File: config.mk
export PLATFORM = ihp-sg13g2
export DESIGN_NAME = mhsa_bank_arbiter_flat
export DESIGN_NICKNAME = d
export VERILOG_FILES = /design/src/rtl/mhsa_mem_pkg.sv /design/src/rtl/mhsa_bank_arbiter_if.sv /design/src/rtl/mhsa_bank_arb_slice.sv /design/src/rtl/mhsa_bank_arbiter.sv /design/src/flat_wrapper.sv
export SDC_FILE = /design/constraint.sdc
export NUM_CORES = 1
export LEC_CHECK = 0
export ABC_CLOCK_PERIOD_IN_PS = 1750
export BUFFER_PORTS_ARGS = -buffer_cell sg13g2_buf_4
export CORE_AREA = 24 24 456 459
export CTS_CLUSTER_DIAMETER = 120
export DETAILED_ROUTE_END_ITERATION = 7
export DIE_AREA = 0 0 480 483
export GPL_TIMING_DRIVEN = 1
export SLEW_MARGIN = 20
export SYNTH_ARGS = -nofsm -noshare
export SYNTH_HDL_FRONTEND = slang
export SYNTH_SLANG_ARGS = --single-unit
File: constraint.sdc
create_clock -name clk -period 1.75 [get_ports clk]
set_input_delay 0.35 -clock clk [delete_from_list [all_inputs] [get_ports clk]]
set_output_delay 0.35 -clock clk [all_outputs]
set_load 0.01 [all_outputs]
File: src/rtl/mhsa_mem_pkg.sv
`default_nettype none
// ============================================================================
// Module   : mhsa_mem_pkg
// Purpose  : Shared BAR memory map and read-owner type for the bank arbiter.
// Revision : 1.0
// ============================================================================
package mhsa_mem_pkg;

  localparam int NUM_BARS = 4;

  localparam logic [31:0] BAR_LIMIT = 32'h4000;

  localparam logic [NUM_BARS-1:0][31:0] BAR_BASE = {
    32'h3000, 32'h2000, 32'h1000, 32'h0000
  };

  typedef enum logic {
    OWN_SOC = 1'b0,
    OWN_ACC = 1'b1
  } owner_e;

endpackage
`default_nettype wire

File: src/rtl/mhsa_bank_arbiter_if.sv
`default_nettype none
// ============================================================================
// Module   : mhsa_bank_arbiter_if
// Purpose  : SoC, accelerator and SRAM-side signals of the bank arbiter.
// Revision : 1.0
// ============================================================================
interface mhsa_bank_arbiter_if #(
  parameter int WIDTH  = 64,
  parameter int ADDR_W = 12
);
  import mhsa_mem_pkg::*;

  logic                                 acc_mode;
  logic                                 soc_req;
  logic                                 soc_write_en;
  logic [31:0]                          soc_addr;
  logic [WIDTH-1:0]                     soc_data_in;
  logic                                 soc_gnt;
  logic                                 soc_rvalid;
  logic [WIDTH-1:0]                     soc_data_out;
  logic                                 soc_err;
  logic [NUM_BARS-1:0]                  acc_req;
  logic [NUM_BARS-1:0]                  acc_write_en;
  logic [NUM_BARS-1:0][31:0]            acc_addr;
  logic [NUM_BARS-1:0][WIDTH-1:0]       acc_data_in;
  logic [NUM_BARS-1:0]                  acc_gnt;
  logic [NUM_BARS-1:0]                  acc_rvalid;
  logic [NUM_BARS-1:0][WIDTH-1:0]       acc_data_out;
  logic [NUM_BARS-1:0]                  mem_write_en;
  logic [NUM_BARS-1:0][ADDR_W-1:0]      mem_addr;
  logic [NUM_BARS-1:0][WIDTH-1:0]       mem_data_in;
  logic [NUM_BARS-1:0][WIDTH-1:0]       mem_data_out;

  modport slave (
    input  acc_mode,
    input  soc_req, soc_write_en, soc_addr, soc_data_in,
    output soc_gnt, soc_rvalid, soc_data_out, soc_err,
    input  acc_req, acc_write_en, acc_addr, acc_data_in,
    output acc_gnt, acc_rvalid, acc_data_out,
    output mem_write_en, mem_addr, mem_data_in,
    input  mem_data_out
  );

  modport master (
    output acc_mode,
    output soc_req, soc_write_en, soc_addr, soc_data_in,
    input  soc_gnt, soc_rvalid, soc_data_out, soc_err,
    output acc_req, acc_write_en, acc_addr, acc_data_in,
    input  acc_gnt, acc_rvalid, acc_data_out,
    input  mem_write_en, mem_addr, mem_data_in,
    output mem_data_out
  );

endinterface
`default_nettype wire

File: src/rtl/mhsa_bank_arb_slice.sv
`default_nettype none
// ============================================================================
// Module   : mhsa_bank_arb_slice
// Purpose  : One bank: SoC/acc priority with starvation override, read return.
// Revision : 1.0
// ============================================================================
module mhsa_bank_arb_slice
  import mhsa_mem_pkg::*;
#(
  parameter int WIDTH    = 64,
  parameter int ADDR_W   = 12,
  parameter int MAX_WAIT = 8
) (
  input  logic              clk,
  input  logic              rst_n,
  input  logic              acc_mode,
  input  logic              mode_chg,
  input  logic              soc_req,
  input  logic              soc_write_en,
  input  logic [ADDR_W-1:0] soc_addr,
  input  logic [WIDTH-1:0]  soc_data_in,
  output logic              soc_gnt,
  output logic              soc_rvalid,
  output logic [WIDTH-1:0]  soc_data_out,
  input  logic              acc_req,
  input  logic              acc_write_en,
  input  logic [ADDR_W-1:0] acc_addr,
  input  logic [WIDTH-1:0]  acc_data_in,
  output logic              acc_gnt,
  output logic              acc_rvalid,
  output logic [WIDTH-1:0]  acc_data_out,
  output logic              mem_write_en,
  output logic [ADDR_W-1:0] mem_addr,
  output logic [WIDTH-1:0]  mem_data_in,
  input  logic [WIDTH-1:0]  mem_data_out
);

  localparam int CNT_W = $clog2(MAX_WAIT + 1);

  logic [CNT_W-1:0] r_wait_cnt;
  logic [CNT_W-1:0] w_cnt_eff;
  logic [CNT_W-1:0] w_cnt_nxt;
  logic             w_conflict;
  logic             w_override;
  logic             w_rd_issue;
  logic             r_rd_pend;
  owner_e           r_rd_owner;

  always_comb begin
    w_conflict   = soc_req & acc_req;
    // A mode change discards accumulated starvation before it can trigger
    w_cnt_eff    = mode_chg ? '0 : r_wait_cnt;
    w_override   = w_conflict && (w_cnt_eff == CNT_W'(MAX_WAIT));
    acc_gnt      = acc_req & (~soc_req | (acc_mode ^ w_override));
    soc_gnt      = soc_req & ~acc_gnt;
    w_cnt_nxt    = (w_conflict && !w_override) ? (w_cnt_eff + CNT_W'(1)) : '0;
    w_rd_issue   = (acc_gnt & ~acc_write_en) | (soc_gnt & ~soc_write_en);
    mem_write_en = 1'b0;
    mem_addr     = '0;
    mem_data_in  = '0;
    if (acc_gnt) begin
      mem_write_en = acc_write_en;
      mem_addr     = acc_addr;
      mem_data_in  = acc_data_in;
    end else if (soc_gnt) begin
      mem_write_en = soc_write_en;
      mem_addr     = soc_addr;
      mem_data_in  = soc_data_in;
    end
  end

  always_ff @(posedge clk) begin
    if (!rst_n) begin
      r_wait_cnt <= '0;
      r_rd_pend  <= 1'b0;
      r_rd_owner <= OWN_SOC;
    end else begin
      r_wait_cnt <= w_cnt_nxt;
      r_rd_pend  <= w_rd_issue;
      r_rd_owner <= acc_gnt ? OWN_ACC : OWN_SOC;
    end
  end

  assign soc_rvalid   = r_rd_pend && (r_rd_owner == OWN_SOC);
  assign acc_rvalid   = r_rd_pend && (r_rd_owner == OWN_ACC);
  assign soc_data_out = soc_rvalid ? mem_data_out : '0;
  assign acc_data_out = acc_rvalid ? mem_data_out : '0;

endmodule
`default_nettype wire

File: src/rtl/mhsa_bank_arbiter.sv
`default_nettype none
// ============================================================================
// Module   : mhsa_bank_arbiter
// Purpose  : SoC/accelerator arbiter over the four BAR SRAMs (x, Wq, Wk, Wv).
// Revision : 1.0
// ============================================================================
module mhsa_bank_arbiter
  import mhsa_mem_pkg::*;
#(
  parameter int WIDTH    = 64,
  parameter int LENGTH   = 4096,
  parameter int MAX_WAIT = 8
) (
  input  logic               clk,
  input  logic               rst_n,
  mhsa_bank_arbiter_if.slave bus
);

  localparam int ADDR_W = $clog2(LENGTH);

  logic                           r_acc_mode;
  logic                           r_oor;
  logic                           w_in_range;
  logic                           w_oor_gnt;
  logic                           w_mode_chg;
  logic [NUM_BARS-1:0]            w_soc_bank_req;
  logic [NUM_BARS-1:0]            w_soc_gnt;
  logic [NUM_BARS-1:0]            w_soc_rvalid;
  logic [NUM_BARS-1:0][WIDTH-1:0] w_soc_rdata;
  logic [WIDTH-1:0]               w_soc_data;

  assign w_in_range = bus.soc_addr < BAR_LIMIT;
  assign w_oor_gnt  = bus.soc_req & ~w_in_range;
  assign w_mode_chg = bus.acc_mode ^ r_acc_mode;

  always_ff @(posedge clk) begin
    if (!rst_n) begin
      r_acc_mode <= 1'b0;
      r_oor      <= 1'b0;
    end else begin
      r_acc_mode <= bus.acc_mode;
      r_oor      <= w_oor_gnt;
    end
  end

  generate
    for (genvar i = 0; i < NUM_BARS; i++) begin : g_bank
      logic w_acc_addr_hi_unused;
      assign w_acc_addr_hi_unused = ^bus.acc_addr[i][31:ADDR_W];
      assign w_soc_bank_req[i] = bus.soc_req && w_in_range &&
                                 (bus.soc_addr[31:12] == BAR_BASE[i][31:12]);

      mhsa_bank_arb_slice #(
        .WIDTH    (WIDTH),
        .ADDR_W   (ADDR_W),
        .MAX_WAIT (MAX_WAIT)
      ) u_slice (
        .clk          (clk),
        .rst_n        (rst_n),
        .acc_mode     (bus.acc_mode),
        .mode_chg     (w_mode_chg),
        .soc_req      (w_soc_bank_req[i]),
        .soc_write_en (bus.soc_write_en),
        .soc_addr     (bus.soc_addr[ADDR_W-1:0]),
        .soc_data_in  (bus.soc_data_in),
        .soc_gnt      (w_soc_gnt[i]),
        .soc_rvalid   (w_soc_rvalid[i]),
        .soc_data_out (w_soc_rdata[i]),
        .acc_req      (bus.acc_req[i]),
        .acc_write_en (bus.acc_write_en[i]),
        .acc_addr     (bus.acc_addr[i][ADDR_W-1:0]),
        .acc_data_in  (bus.acc_data_in[i]),
        .acc_gnt      (bus.acc_gnt[i]),
        .acc_rvalid   (bus.acc_rvalid[i]),
        .acc_data_out (bus.acc_data_out[i]),
        .mem_write_en (bus.mem_write_en[i]),
        .mem_addr     (bus.mem_addr[i]),
        .mem_data_in  (bus.mem_data_in[i]),
        .mem_data_out (bus.mem_data_out[i])
      );
    end
  endgenerate

  // Slices zero their SoC data when not returning, so OR is a safe merge
  always_comb begin
    w_soc_data = '0;
    for (int i = 0; i < NUM_BARS; i++) begin
      w_soc_data = w_soc_data | w_soc_rdata[i];
    end
  end

  assign bus.soc_gnt      = w_oor_gnt | (|w_soc_gnt);
  assign bus.soc_rvalid   = r_oor | (|w_soc_rvalid);
  assign bus.soc_err      = r_oor;
  assign bus.soc_data_out = w_soc_data;

endmodule
`default_nettype wire

File: src/flat_wrapper.sv
// flat-port wrapper written by rule: the top's interface ports become plain ports
module mhsa_bank_arbiter_flat import mhsa_mem_pkg::*;
#(
  parameter int WIDTH    = 64,
  parameter int LENGTH   = 4096,
  parameter int MAX_WAIT = 8
)
  (clk, rst_n, bus_acc_mode, bus_soc_req, bus_soc_write_en, bus_soc_addr, bus_soc_data_in, bus_soc_gnt, bus_soc_rvalid, bus_soc_data_out, bus_soc_err, bus_acc_req, bus_acc_write_en, bus_acc_addr, bus_acc_data_in, bus_acc_gnt, bus_acc_rvalid, bus_acc_data_out, bus_mem_write_en, bus_mem_addr, bus_mem_data_in, bus_mem_data_out);
  mhsa_bank_arbiter_if #(.WIDTH(WIDTH), .ADDR_W((12))) bus_i ();
  input  logic clk;
  input  logic rst_n;
  input wire logic [$bits(bus_i.acc_mode)-1:0] bus_acc_mode;
  input wire logic [$bits(bus_i.soc_req)-1:0] bus_soc_req;
  input wire logic [$bits(bus_i.soc_write_en)-1:0] bus_soc_write_en;
  input wire logic [$bits(bus_i.soc_addr)-1:0] bus_soc_addr;
  input wire logic [$bits(bus_i.soc_data_in)-1:0] bus_soc_data_in;
  output wire logic [$bits(bus_i.soc_gnt)-1:0] bus_soc_gnt;
  output wire logic [$bits(bus_i.soc_rvalid)-1:0] bus_soc_rvalid;
  output wire logic [$bits(bus_i.soc_data_out)-1:0] bus_soc_data_out;
  output wire logic [$bits(bus_i.soc_err)-1:0] bus_soc_err;
  input wire logic [$bits(bus_i.acc_req)-1:0] bus_acc_req;
  input wire logic [$bits(bus_i.acc_write_en)-1:0] bus_acc_write_en;
  input wire logic [$bits(bus_i.acc_addr)-1:0] bus_acc_addr;
  input wire logic [$bits(bus_i.acc_data_in)-1:0] bus_acc_data_in;
  output wire logic [$bits(bus_i.acc_gnt)-1:0] bus_acc_gnt;
  output wire logic [$bits(bus_i.acc_rvalid)-1:0] bus_acc_rvalid;
  output wire logic [$bits(bus_i.acc_data_out)-1:0] bus_acc_data_out;
  output wire logic [$bits(bus_i.mem_write_en)-1:0] bus_mem_write_en;
  output wire logic [$bits(bus_i.mem_addr)-1:0] bus_mem_addr;
  output wire logic [$bits(bus_i.mem_data_in)-1:0] bus_mem_data_in;
  input wire logic [$bits(bus_i.mem_data_out)-1:0] bus_mem_data_out;
  assign bus_i.acc_mode = bus_acc_mode;
  assign bus_i.soc_req = bus_soc_req;
  assign bus_i.soc_write_en = bus_soc_write_en;
  assign bus_i.soc_addr = bus_soc_addr;
  assign bus_i.soc_data_in = bus_soc_data_in;
  assign bus_soc_gnt = bus_i.soc_gnt;
  assign bus_soc_rvalid = bus_i.soc_rvalid;
  assign bus_soc_data_out = bus_i.soc_data_out;
  assign bus_soc_err = bus_i.soc_err;
  assign bus_i.acc_req = bus_acc_req;
  assign bus_i.acc_write_en = bus_acc_write_en;
  assign bus_i.acc_addr = bus_acc_addr;
  assign bus_i.acc_data_in = bus_acc_data_in;
  assign bus_acc_gnt = bus_i.acc_gnt;
  assign bus_acc_rvalid = bus_i.acc_rvalid;
  assign bus_acc_data_out = bus_i.acc_data_out;
  assign bus_mem_write_en = bus_i.mem_write_en;
  assign bus_mem_addr = bus_i.mem_addr;
  assign bus_mem_data_in = bus_i.mem_data_in;
  assign bus_i.mem_data_out = bus_mem_data_out;
  mhsa_bank_arbiter #(.WIDTH(WIDTH), .LENGTH(LENGTH), .MAX_WAIT(MAX_WAIT)) u_core (.clk(clk), .rst_n(rst_n), .bus(bus_i));
endmodule
---- After elaboration in Yosys (flattened, before gate mapping) ----
Index checks and enable logic that the tools add are counted.
word-level totals
  output and inout port bits .............. 639
  word-level logic and storage cells ...... 155
  register bits ........................... 26
operators by class
  multiplexer cells ....................... 40
  $lt $le $gt $ge ......................... 1
  equal/unequal tests ..................... 7
  reductions and logical operators ........ 32
  add/sub/neg operators ................... 4
  bitwise logic cells ..................... 57
operator list
  cell                    number
  $mux W64                16
  $or A64 B64 Y64         3
  $mux W12                8
  $eq A20 B2 Y1 const B   2
  $lt A32 B15 Y1 const B  1
  $and A1 B1 Y1           21
  $logic_and A1 B1 Y1     21
  $eq A20 B1 Y1 const B   1
  $logic_not A20 Y1       1
  $not A1 Y1              18
  $add A4 B1 Y4 const B   4
  $eq A4 B4 Y1 const B    4
  $mux W4                 4
  $mux W1                 12
  $or A1 B1 Y1            10
  $reduce_and A2 Y1       4
  $reduce_or A4 Y1        2
  $xor A1 B1 Y1           5
  $logic_not A1 Y1        4

---- Depth between registers and ports, before layout ----
Gate-level depths: netlist of run 1.
  depth in word-level cells ............... 12
  gate-level depth with buffers ........... 10
  mapped depth without buffers ............ 5

---- Modules after synthesis ----
A second synthesis of run 1 with hierarchy kept.
unflattened totals
  cell total of the unflattened synthesis .. 1,522
  area, all modules ....................... 19,209.0 µm²
by module, submodules not included
  module               sequential area each (µm²)  area an instance (µm²)  instances  cells each
  mhsa_bank_arb_slice  293.9                       4,472.5                 4          357
  mhsa_bank_arbiter    98.0                        1,319.0                 1          94

---- Worst setup path after synthesis of run 1 ----
Ideal clock, no wire load.
  kind .................................... input-to-output
  from .................................... input port bus_acc_mode
  to ...................................... output port bus_mem_write_en[0]
  path slack .............................. -0.091 ns
  arrival ................................. 1.491 ns
  required time ........................... 1.400 ns
  cell stages on the path ................. 10
  cell sequence ........................... buf_8 xnor2_1 buf_8 nand4_1 xor2_1 a21o_2 buf_16 buf_16 o21ai_1 buf_1
on the way
  longest elaborated chain between the ends .. 11
RTL lines
  item                 line                       text
  start: declaration   flat_wrapper.sv:12         input wire logic [$bits(bus_i.acc_mode)-1:0] bus_acc_mode;
  $xor A1 B1 Y1        mhsa_bank_arbiter.sv:34    assign w_mode_chg = bus.acc_mode ^ r_acc_mode;
  $mux W4              mhsa_bank_arb_slice.sv:52  w_cnt_eff = mode_chg ? '0 : r_wait_cnt;
  $eq A4 B4 Y1         mhsa_bank_arb_slice.sv:53  w_override = w_conflict && (w_cnt_eff == CNT_W'(MAX_WAIT));
  $logic_and A1 B1 Y1  mhsa_bank_arb_slice.sv:53
  $xor A1 B1 Y1 (*)    mhsa_bank_arb_slice.sv:54  acc_gnt = acc_req & (~soc_req | (acc_mode ^ w_override));
  $or A1 B1 Y1 (*)     mhsa_bank_arb_slice.sv:54
  $and A1 B1 Y1 (*)    mhsa_bank_arb_slice.sv:54
  $not A1 Y1           mhsa_bank_arb_slice.sv:55  soc_gnt = soc_req & ~acc_gnt;
  $and A1 B1 Y1        mhsa_bank_arb_slice.sv:55
  $mux W1              mhsa_bank_arb_slice.sv:65  end else if (soc_gnt) begin
  $mux W1 (*)          mhsa_bank_arb_slice.sv:61  if (acc_gnt) begin
  end: declaration     flat_wrapper.sv:28         output wire logic [$bits(bus_i.mem_write_en)-1:0] bus_mem_write_en;
Every way passes the cells marked *; elsewhere a longest branch is shown, timed or not.

---- Final worst setup path of run 1 ----
  from .................................... input port bus_soc_addr[19]
  to ...................................... output port bus_mem_data_in[224]
on the way
  longest elaborated chain between the ends .. 12
  elaborated cells on any way between the ends .. 14
  classes of those cells .................. 1 x order compare; 1 x eq/ne; 2 x mux; 7 x bitwise; 3 x reduce/logical
RTL lines
  item                     line                       text
  start: declaration       flat_wrapper.sv:15         input wire logic [$bits(bus_i.soc_addr)-1:0] bus_soc_addr;
  $lt A32 B15 Y1           mhsa_bank_arbiter.sv:32    assign w_in_range = bus.soc_addr < BAR_LIMIT;
  $logic_and A1 B1 Y1      mhsa_bank_arbiter.sv:50    assign w_soc_bank_req[i] = bus.soc_req && w_in_range &&
  $logic_and A1 B1 Y1 (*)  mhsa_bank_arbiter.sv:50
  $and A1 B1 Y1            mhsa_bank_arb_slice.sv:50  w_conflict = soc_req & acc_req;
  $logic_and A1 B1 Y1      mhsa_bank_arb_slice.sv:53
  $xor A1 B1 Y1            mhsa_bank_arb_slice.sv:54
  $or A1 B1 Y1             mhsa_bank_arb_slice.sv:54
  $and A1 B1 Y1            mhsa_bank_arb_slice.sv:54
  $not A1 Y1               mhsa_bank_arb_slice.sv:55
  $and A1 B1 Y1            mhsa_bank_arb_slice.sv:55
  $mux W64                 mhsa_bank_arb_slice.sv:65
  $mux W64 (*)             mhsa_bank_arb_slice.sv:61
  end: declaration         flat_wrapper.sv:30         output wire logic [$bits(bus_i.mem_data_in)-1:0] bus_mem_data_in;
Marks and branches as above.

==> qor.txt, run 1 <==
Syn-to-layout area delta = 146%
WL final = 244,000 um
synthesized area = 0.0167 mm^2
Pleak = 9.49 uW
boundary pin count = 1,388
placed cell areas = 0.0379 mm^2
Residual DRC = 0
Die Ht = 483 um
initial antenna violation count = 8
H-tree depth = 2
failing checks = setup timing
CP arrival = 1.91 ns
Gate Count Post-Synth = 1,737
Hold WS = 0.331 ns
Clk network pwr share = 0.128
slowest cell on the critical path = nor4_2
CP startpoint kind = input port
Gate power share = 0.702
Worst R2R Path Depth = 12
total CTS buffers = 5
Pwr per Cell Area = 118 mW/mm^2
Final Cycle Share = 1.29
Sink Count = 26
Die ar. = 0.232 mm^2
Switch Pwr = 1860 uW
width of the chip = 480 um
Hold-fix buffers, CTS = 0
Via-to-Cell Ratio = 6.35
WL/cell = 74.2 um
vias in the first global route = 19,698
minimum clock period = 2.26 ns
Cell Chain, Critical Path = buf_8, nor4_2, buf_2, nand2_2, buf_2, nor4_2, buf_1, a21o_1, buf_8, buf_16, buf_16, o21ai_1, buf_4
clock latency on the worst-skew pair = 0.14 ns
max incr delay on CP = 0.19 ns
Sequential Power Share = 0.169
CP top delay family = buffers and inverters
DR iter-0 viols = 2,115
Yosys warnings = 1
clk buf depth = 2
worst slew pin tran = 0.489 ns
clock transition at the registers of the reported paths = 0.02 ns
crit path kind = input port to primary output
clock skew = 0.00243 ns
drt first pass iters = 5
max-fanout violation count = 0
FMAX = 443 MHz
fin worst setup slack = -0.506 ns
Initial Util = 0.0896
Final Net Count = 4,035
Worst setup endpoint = bus_mem_data_in[224]
core area = 0.186 mm^2
most common cell after layout, fill and taps aside = buf_4
vias after detailed routing = 20,884
Critical Path Sink Type = primary output
Worst path depth = 13
Max-Cap Viols = 0
Tapcells = 0
syn_area_per_cell = 9.61 um^2
largest net degree at the start of global routing = 9
post-route ant nets = 0
placer congestion estimate = 0.759
final setup vio count = 328
Critical R2R Capture = u_core.g_bank[1].u_slice.r_rd_owner
HP Class = register to register
# rows = 114
Clock Root Buffer = buf_16
Reg-to-Reg Start = u_core.r_acc_mode
Reg2Reg Setup Slack = 0.30 ns
CP Data Required Time = 1.40 ns
Crit. Startpoint = bus_soc_addr[19]
switching share of total power = 0.384
status = complete, but fails checks
first-pass GRT wire length = 291,000 um
Yosys cell types = 29
Final Non-Filler Cells = 3,290
Max FO, Critical Path = 8
worst path bufs/invs = 8
share of cells above drive strength 1 = 0.479
Inst Count DP = 3,231
final instance area = 0.0410 mm^2
Int Pwr = 2980 uW
CTS tree = built
Post-DP HPWL = 229,000 um
sequential share of the synthesized area = 0.0764
RSZ-0062 raised after global routing = true
Slew Limit Fails = 0
most frequent cells in the layout = buf_4 (1,305), inv_1 (323), nand3_1 (321)
grt ovf = 0
Worst slew margin = 0.805
flops & latches, synth = 26
VDD IR max = 4480 uV
GRT Util Overall = 0.130
power after layout = 4840 uW
PortBufs = 1,307
Hold Violations, Final = 0
==> how the worst min path moves through the flow <==
stage	endpoint	start	slack, ns	cells past startpoint
after floorplan	u_core.g_bank[1].u_slice.r_wait_cnt[3]	u_core.g_bank[1].u_slice.r_wait_cnt[3]	0.31	2
after global placement	u_core.g_bank[1].u_slice.r_wait_cnt[3]	u_core.g_bank[1].u_slice.r_wait_cnt[3]	0.32	2
after detailed placement	u_core.g_bank[3].u_slice.r_wait_cnt[3]	u_core.g_bank[3].u_slice.r_wait_cnt[3]	0.33	2
after CTS	u_core.g_bank[3].u_slice.r_wait_cnt[3]	u_core.g_bank[3].u_slice.r_wait_cnt[3]	0.33	2
after global routing	u_core.g_bank[3].u_slice.r_wait_cnt[3]	u_core.g_bank[3].u_slice.r_wait_cnt[3]	0.35	2
final	u_core.g_bank[3].u_slice.r_wait_cnt[3]	u_core.g_bank[3].u_slice.r_wait_cnt[3]	0.33	2
==> cells by family after synthesis <==
group,Yosys count,synth area share
buffers and inverters,517,0.259
AOI/OAI and AO/OA,447,0.258
xor gates and xnor gates,17,0.0148
muxes,4,0.00435
other,1,0.000435
and+or+nand+nor,725,0.387
DFF,26,0.0764
==> layout make-up <==
cell class              count  area, um^2
diodes                      4        21.8
clock buffers               5         227
clock inverters             2        10.9
fillers                 13439      145000
inverters                 322        1760
multi-input cells        1193       11100
flip-flops and latches     26        1270
tie cells                  26         189
repair buffers           1712       26400
==> per-stage QoR <==
step / worst slack, ns / util / setup TNS, ns
final: -0.506 / 0.220 / -112.38
after CTS: -0.480 / 0.214 / -115.56
after global placement: -0.791 / 0.204 / -168.83
after global routing: -0.582 / 0.220 / -150.53
after detailed placement: -0.775 / 0.204 / -169.29
after floorplan: -0.0596 / - / -3.15
==> synthesized netlist by cell type <==
cell type / n / area share
and3_1: 3 / 0.0023
buf_1: 114 / 0.050
nor4_1: 6 / 0.0039
mux2_1: 4 / 0.0044
nor2b_1: 6 / 0.0033
buf_4: 31 / 0.027
nand4_1: 5 / 0.0033
xnor2_1: 5 / 0.0044
nand3_1: 321 / 0.17
and2_1: 261 / 0.14
nand2_1: 83 / 0.036
nor4_2: 1 / 0.0013
nand2_2: 1 / 0.00065
nand2b_1: 5 / 0.0027
nor3_1: 4 / 0.0022
a21o_2: 2 / 0.0017
xor2_1: 12 / 0.010
inv_1: 322 / 0.11
or2_1: 1 / 0.00054
a22oi_1: 130 / 0.085
nor2_1: 24 / 0.010
dfrbpq_1: 26 / 0.076
and4_1: 4 / 0.0035
buf_16: 20 / 0.054
buf_8: 8 / 0.011
a21o_1: 2 / 0.0015
tiehi: 1 / 0.00044
o21ai_1: 313 / 0.17
buf_2: 22 / 0.012
==> state kept, by name (all words and copies together) (netlist names) <==
register	count
u_core.g_bank.u_slice.r_wait_cnt	16
u_core.g_bank.u_slice.r_rd_pend	4
u_core.g_bank.u_slice.r_rd_owner	4
u_core.bus.soc_err	1
u_core.r_acc_mode	1
==> per-layer routing <==
layer   wire (um)  part of all wire  vias to the layer above  GRT usage
Metal1          -                 -                     8784          -
Metal2     120000              0.49                    10458      0.309
Metal3      99500              0.41                     1520      0.192
Metal4      22500             0.092                      122     0.0313
Metal5       2000            0.0082                        -    0.00260
==> tightest hold or removal path: cells and delay by family (launching register included) <==
family	cells	cell delay (ns)
flip-flops	1	0.18
XOR/XNOR	1	0.08
AND/OR/NAND/NOR	1	0.03
==> power by group through the flow <==
stage | combinational [uW] | clock (uW) | sequential, uW
detailed placement | 3230 | 0 | 825
CTS | 3320 | 625 | 819
floorplan | 751 | 0 | 824
global route | 3560 | 648 | 819
finish | 3400 | 622 | 820
global placement | 3230 | 0 | 825
==> what timing repair did <==
action | 4_1_cts | 5_1_grt
setup endpoints to repair | 354 | 372
gates resized for setup | 145 | 94
pin swaps | 63 | 46
setup buffers | 36 | 29
Note: power is estimated with default switching activity, not from simulation.
==> run 2, diff against run 1 <==
==> constraint.sdc (replaced) <==
create_clock -name clk -period 1.75 [get_ports clk]
set_input_delay 0.525 -clock clk [delete_from_list [all_inputs] [get_ports clk]]
set_output_delay 0.525 -clock clk [all_outputs]
set_load 0.01 [all_outputs]
==> run 2 against run 1 <==
  * The flow still finishes with violations (setup timing)
  * First-iteration DRC count up 8.7%
  * Register-to-register slack worse by 0.11 ns
  * Final area up 8.2%
  * Largest power group unchanged
==> qor.txt, run 2 (synthesis results as in run 1) <==
status = complete, but fails checks
failing checks = setup timing
Top Registers = u_core.g_bank.u_slice.r_wait_cnt: 16 flops, u_core.g_bank.u_slice.r_rd_owner: 4 flops, u_core.g_bank.u_slice.r_rd_pend: 4 flops
routed length on Metal2 = 124,000 um (+3.3%)
Sink Count = 26 (unchanged)
Pwr per Cell Area = 116 mW/mm^2 (-1.6%)
minimum clock period = 2.51 ns (+0.255 ns)
Metal4 WL = 17,400 um (-22%)
Final Net Count = 4,109 (+1.8%)
CP arrival = 1.99 ns (+0.08 ns)
worst slew pin tran = 0.311 ns (-0.178 ns)
Metal3 WL = 96,200 um (-3.3%)
WL/cell = 70.7 um (-4.6%)
Final Non-Filler Cells = 3,364 (+2.2%)
share of cells above drive strength 1 = 0.495 (+0.0159)
Largest register FFs = 16 (unchanged)
WL final = 238,000 um (-2.5%)
most frequent CP cell = buf_16
initial antenna violation count = 13 (+5)
Die ar. = 0.232 mm^2 (unchanged)
total CTS buffers = 5 (unchanged)
PortBufs = 1,307 (unchanged)
first-pass GRT wire length = 285,000 um (-1.9%)
CP Data Required Time = 1.22 ns (-0.18 ns)
placed cell areas = 0.0381 mm^2 (+0.33%)
clock skew = 0.00179 ns (-0.000644 ns)
CP startpoint kind = input port
VDD IR max = 3370 uV (-25%)
switching share of total power = 0.363 (-0.0202)
core area = 0.186 mm^2 (unchanged)
Sequential Power Share = 0.159 (-0.010)
post-route ant nets = 0 (unchanged)
vias after detailed routing = 21,026 (+0.68%)
clk buf depth = 2 (unchanged)
Die Ht = 483 um (unchanged)
Via-to-Cell Ratio = 6.25 (-1.5%)
Syn-to-layout area delta = 166%
final instance area = 0.0444 mm^2 (+8.2%)
largest register by flop count = u_core.g_bank.u_slice.r_wait_cnt
Critical Path Sink Type = primary output
max incr delay on CP = 0.19 ns (about the same)
Slew Limit Fails = 0 (unchanged)
Residual DRC = 0 (unchanged)
slowest cell on the critical path = mux2_2
clock latency on the worst-skew pair = 0.14 ns (about the same)
Clock Root Buffer = buf_16
RSZ-0062 raised after global routing = true
Worst slew margin = 0.876 (+0.0711)
Inst Count DP = 3,240 (+0.28%)
final setup vio count = 314 (-4.3%)
vias in the first global route = 19,532 (-0.84%)
largest net degree at the start of global routing = 9 (unchanged)
H-tree depth = 2 (unchanged)
Max FO, Critical Path = 6 (-2)
Switch Pwr = 1870 uW (+0.91%)
Pleak = 9.37 uW (-1.3%)
DR iter-0 viols = 2,298 (+8.7%)
Final Cycle Share = 1.43 (+0.146)
drt first pass iters = 5 (unchanged)
grt ovf = 0 (unchanged)
fin worst setup slack = -0.761 ns (-0.255 ns)
placer congestion estimate = 0.718 (-5.4%)
Post-DP HPWL = 222,000 um (-3.1%)
FMAX = 398 MHz (-10%)
GRT Util Overall = 0.127 (-0.00377)
CTS tree = built
Tapcells = 0 (unchanged)
Hold Violations, Final = 0 (unchanged)
# rows = 114 (unchanged)
Initial Util = 0.0896 (unchanged)
clock transition at the registers of the reported paths = 0.02 ns (about the same)
crit path kind = input port to primary output
HP Class = register to register
most common cell after layout, fill and taps aside = buf_4
Gate power share = 0.722 (+0.020)
max-fanout violation count = 0 (unchanged)
Clk network pwr share = 0.119 (-0.009)
boundary pin count = 1,388 (unchanged)
Int Pwr = 3270 uW (+10%)
Cell Chain, Critical Path = buf_16, xnor2_1, buf_8, buf_8, nand4_1, buf_2, buf_2, mux2_2, buf_16, buf_8, buf_16, buf_16, a22oi_1, nand3_1, buf_4
most frequent cells in the layout = buf_4 (1,323), nand3_1 (321), inv_1 (320)
width of the chip = 480 um (unchanged)
Max-Cap Viols = 0 (unchanged)
[run 2: changes by cell type in the layout (fill, tap and decap cells not counted), moves of 3 or more]
cell / change
buf_8: +19
inv_8: +4
buf_16: +62
buf_4: +18
inv_1: -3
buf_1: -7
buf_2: -18
[run 2: area by class of cell]
type,count,area [um^2]
Tie cell,26,189
Fill cell,13228,142000
Clock buffer,5,227
Multi-Input combinational cell,1193,11200
Inverter,322,1800
Antenna cell,4,21.8
Sequential cell,26,1270
Clock inverter,2,10.9
Timing Repair Buffer,1786,29700
[run 2: metrics by stage]
stage          hold slack [ns]  setup WS (ns)  utilization  setup TNS [ns]  power (uW)
2_1_floorplan            0.310         -0.405            -         -100.59        1660
3_3_place_gp             0.381         -0.905        0.204         -223.27        3990
3_5_place_dp             0.388         -0.899        0.204         -220.09        3990
4_1_cts                  0.401         -0.765        0.226         -201.33        4980
5_1_grt                  0.428         -0.858        0.238         -233.47        5350
6_report                 0.403         -0.761        0.238         -198.77        5160
[run 2: routing by layer]
metal	vias to the layer above	GRT usage	part of all wire
Metal2	10620	0.320	0.52
Metal3	1431	0.183	0.40
Metal5	-	0	0.0012
Metal1	8941	-	-
Metal4	34	0.0174	0.073
[run 2: timing repair]
action                     in CTS  in global routing
setup buffers                  87                 61
pin swaps                     119                140
setup endpoints to repair     350                427
hold buffers                    0                  0
gates resized for setup       268                206
[run 2: final timing paths]
check | startpoint | endpoint | slack, ns | cells past startpoint
worst min-delay path | u_core.g_bank[0].u_slice.r_wait_cnt[3] | u_core.g_bank[0].u_slice.r_wait_cnt[3] | 0.40 | 3
worst min register to register | u_core.g_bank[0].u_slice.r_wait_cnt[3] | u_core.g_bank[0].u_slice.r_wait_cnt[3] | 0.40 | 3
worst max register to register | u_core.r_acc_mode | u_core.g_bank[0].u_slice.r_rd_pend | 0.19 | 14
worst max-delay path | bus_acc_mode | bus_soc_gnt | -0.76 | 15
[run 2: critical path, delay by kind of cell]
kind / cells / cell delay [ns]
compound gates: 1 / 0.07
xor+xnor: 1 / 0.10
buf+inv: 10 / 0.88
mux: 1 / 0.19
simple gates: 2 / 0.21
[run 2: power by group through the flow]
stage	sequential [uW]	combinational, uW	clock, uW
finish	820	3720	612
global route	820	3900	633
CTS	819	3550	615
detailed placement	825	3170	0
global placement	825	3160	0
floorplan	824	833	0
==> run 3, diff against run 2 <==
--- a/config.mk
+++ b/config.mk
@@ -7,11 +7,15 @@
 export LEC_CHECK = 0
 export ABC_CLOCK_PERIOD_IN_PS = 1750
 export BUFFER_PORTS_ARGS = -buffer_cell sg13g2_buf_4
-export CORE_AREA = 24 24 456 459
+export CELL_PAD_IN_SITES_DETAIL_PLACEMENT = 0
+export CELL_PAD_IN_SITES_GLOBAL_PLACEMENT = 2
+export CORE_AREA = 24 24 450 453
 export CTS_CLUSTER_DIAMETER = 120
 export DETAILED_ROUTE_END_ITERATION = 7
-export DIE_AREA = 0 0 480 483
+export DIE_AREA = 0 0 474 477
 export GPL_TIMING_DRIVEN = 1
+export PLACE_DENSITY_LB_ADDON = 0.1
+export REMOVE_ABC_BUFFERS = 1
 export SLEW_MARGIN = 20
 export SYNTH_ARGS = -nofsm -noshare
 export SYNTH_HDL_FRONTEND = slang
==> run 3 against run 2 <==
  * The flow still finishes with violations (setup timing)
  * Register-to-register slack gained 0.02 ns
  * Final area down 1.9%
  * Cell count down 0.45%
  * Clock-buffer cell count unchanged
  * Utilization up 0.33 points
  * Worst setup slack gained 0.070 ns
  * Largest cell class unchanged
  * Largest power group unchanged
  * Highest routed layer unchanged
==> qor.txt, run 3 (synthesis results as in run 1) <==
crit path kind = input port to primary output
vias in the first global route = 19,402 (-0.67%)
Place WS = -0.905 ns (-0.00620 ns)
worst path bufs/invs = 9 (-1)
Reg2Reg Setup Slack = 0.21 ns (+0.02 ns)
HP Class = register to register
initial antenna violation count = 0 (-13)
hold-critical path depth = 2 (-1)
Die Ht = 477 um (-1.2%)
CP Data Required Time = 1.22 ns (about the same)
boundary pin count = 1,388 (unchanged)
largest register by flop count = u_core.g_bank.u_slice.r_wait_cnt
max layer used = Metal5
CP startpoint kind = input port
Worst slew margin = 0.853 (-0.0231)
Cell Chain, Critical Path = buf_16, nor4_2, nand3_1, buf_4, buf_2, nor3_2, buf_1, a21o_2, buf_2, buf_8, buf_16, buf_16, o21ai_1, buf_4
grt ovf = 0 (unchanged)
width of the chip = 474 um (-1.3%)
Reg-to-Reg Start = u_core.r_acc_mode
CP arrival = 1.92 ns (-0.07 ns)
Hold WS = 0.342 ns (-0.0602 ns)
H-tree depth = 2 (unchanged)
Metal4 WL = 3660 um (-79%)
WL/cell = 58.7 um (-17%)
WL final = 196,000 um (-17%)
Slew Limit Fails = 0 (unchanged)
Max-Cap Viols = 0 (unchanged)
Hold Violations, Final = 0 (unchanged)
FMAX = 410 MHz (+2.9%)
routed length on Metal2 = 105,000 um (-16%)
Clock Root Buffer = buf_16
Sequential Power Share = 0.171 (+0.012)
placed cell areas = 0.0384 mm^2 (+0.98%)
Critical R2R Capture = u_core.g_bank[2].u_slice.r_rd_pend
slowest cell on the critical path = a21o_2
Tapcells = 0 (unchanged)
Largest register FFs = 16 (unchanged)
Pleak = 8.99 uW (-4.1%)
clock transition at the registers of the reported paths = 0.02 ns (about the same)
Initial Util = 0.0926 (+0.00294)
# diodes = 0 (-4)
Hold-fix buffers, CTS = 0 (unchanged)
switching share of total power = 0.332 (-0.0317)
Die ar. = 0.226 mm^2 (-2.5%)
Gate power share = 0.701 (-0.021)
worst slew pin tran = 0.369 ns (+0.0579 ns)
CTS tree = built
first-pass GRT wire length = 243,000 um (-15%)
status = complete, but fails checks
clock latency on the worst-skew pair = 0.14 ns (about the same)
Int Pwr = 3190 uW (-2.4%)
largest net degree at the start of global routing = 9 (unchanged)
# rows = 112 (-1.8%)
max-fanout violation count = 0 (unchanged)
Critical Path Sink Type = primary output
most frequent CP cell = buf_16
Via-to-Cell Ratio = 5.49 (-12%)
RSZ-0062 raised after global routing = true
Metal3 WL = 88,000 um (-8.5%)
placer congestion estimate = 0.677 (-5.7%)
vias after detailed routing = 18,385 (-13%)
GRT Util Overall = 0.107 (-0.0199)
Syn-to-layout area delta = 161%
CP top delay family = buffers and inverters
clock skew = 0.00167 ns (-0.000116 ns)
final instance area = 0.0436 mm^2 (-1.9%)
Post-DP HPWL = 182,000 um (-18%)
Pwr per Cell Area = 110 mW/mm^2 (-5.3%)
Sink Count = 26 (unchanged)
final setup vio count = 320 (+1.9%)
Residual DRC = 0 (unchanged)
VDD IR max = 6440 uV (+91%)
worst hold start = u_core.g_bank[3].u_slice.r_wait_cnt[3]
failing checks = setup timing
most frequent cells in the layout = buf_4 (1,311), inv_1 (322), nand3_1 (321)
filler instances = 13,029 (-1.5%)
Final Cycle Share = 1.40 (-0.0399)
total CTS buffers = 5 (unchanged)
Top Registers = u_core.g_bank.u_slice.r_wait_cnt: 16 flops, u_core.g_bank.u_slice.r_rd_owner: 4 flops, u_core.g_bank.u_slice.r_rd_pend: 4 flops
power after layout = 4790 uW (-7.1%)
fin worst setup slack = -0.691 ns (+0.0699 ns)
DR iter-0 viols = 1,119 (-51%)
clk buf depth = 2 (unchanged)
Worst Hold Endpoint = u_core.g_bank[3].u_slice.r_wait_cnt[3]
minimum clock period = 2.44 ns (-0.0699 ns)
core area = 0.180 mm^2 (-3.2%)
Final Net Count = 4,098 (-0.27%)
final core occ = 0.242 (+0.00325)
Switch Pwr = 1590 uW (-15%)
Max FO, Critical Path = 6 (unchanged)
share of cells above drive strength 1 = 0.491 (-0.00405)
most common cell after layout, fill and taps aside = buf_4
Worst R2R Path Depth = 11 (-3)
drt first pass iters = 4 (-1)
Clk network pwr share = 0.129 (+0.010)
max incr delay on CP = 0.18 ns (about the same)
post-route ant nets = 0 (unchanged)
PortBufs = 1,307 (unchanged)
[run 3: cell count changes in the layout (fill, tap and decap cells not counted), sizes merged]
cell       change
buf           -11
antennanp      -4
[run 3: timing repair]
item / CTS / global route
setup buffers: 71 / 52
setup endpoints to repair: 332 / 407
resized for setup: 213 / 128
pin swaps: 111 / 88
[run 3: metal layers]
metal / vias up / track usage
Metal1: 8917 / -
Metal2: 9108 / 0.262
Metal5: - / 0.0000899
Metal3: 354 / 0.171
Metal4: 6 / 0.00220
[run 3: cell type report]
| cell class | instances | area [um^2] | share of cell area |
|---|---|---|---|
| repair buffers | 1775 | 28900 | 0.664 |
| multi-input cells | 1193 | 11200 | 0.256 |
| flip-flops and latches | 26 | 1270 | 0.0292 |
| clock buffers | 5 | 227 | 0.00521 |
| tie cells | 26 | 189 | 0.00433 |
| clock inverters | 2 | 10.9 | 0.000250 |
| inverters | 322 | 1780 | 0.0408 |
[run 3: per-stage QoR]
stage,std cells,TNS [ns]
after floorplan,1567,-1090.08
after global placement,3238,-246.95
after detailed placement,3238,-242.80
after CTS,3312,-201.82
after global routing,3349,-237.05
final,3349,-192.79
[run 3: power by group through the flow]
stage                     registers (uW)  logic, uW  clock network [uW]
after floorplan                      824        581                   0
after global placement               825       2990                   0
after detailed placement             825       2970                   0
after CTS                            818       3230                 626
after global routing                 819       3570                 652
final                                819       3360                 616
[run 3: tightest hold or removal path, delay by kind of cell (launching register included)]
| family | cells | cell delay (ns) |
|---|---|---|
| flops | 1 | 0.18 |
| xor+xnor | 1 | 0.09 |
| simple gates | 1 | 0.04 |
[run 3: worst max-delay path by stage]
stage                                start                   end  slack (ns)  cells past startpoint
after floorplan           bus_soc_addr[23]       bus_mem_addr[0]       -3.94                      5
after global placement    bus_soc_addr[23]       bus_mem_addr[0]       -0.90                     11
after detailed placement  bus_soc_addr[23]       bus_mem_addr[0]       -0.90                     11
after CTS                     bus_acc_mode   bus_mem_data_in[18]       -0.73                      9
after global routing          bus_acc_mode   bus_mem_data_in[86]       -0.82                     11
final                     bus_soc_addr[26]  bus_mem_data_in[190]       -0.69                     14
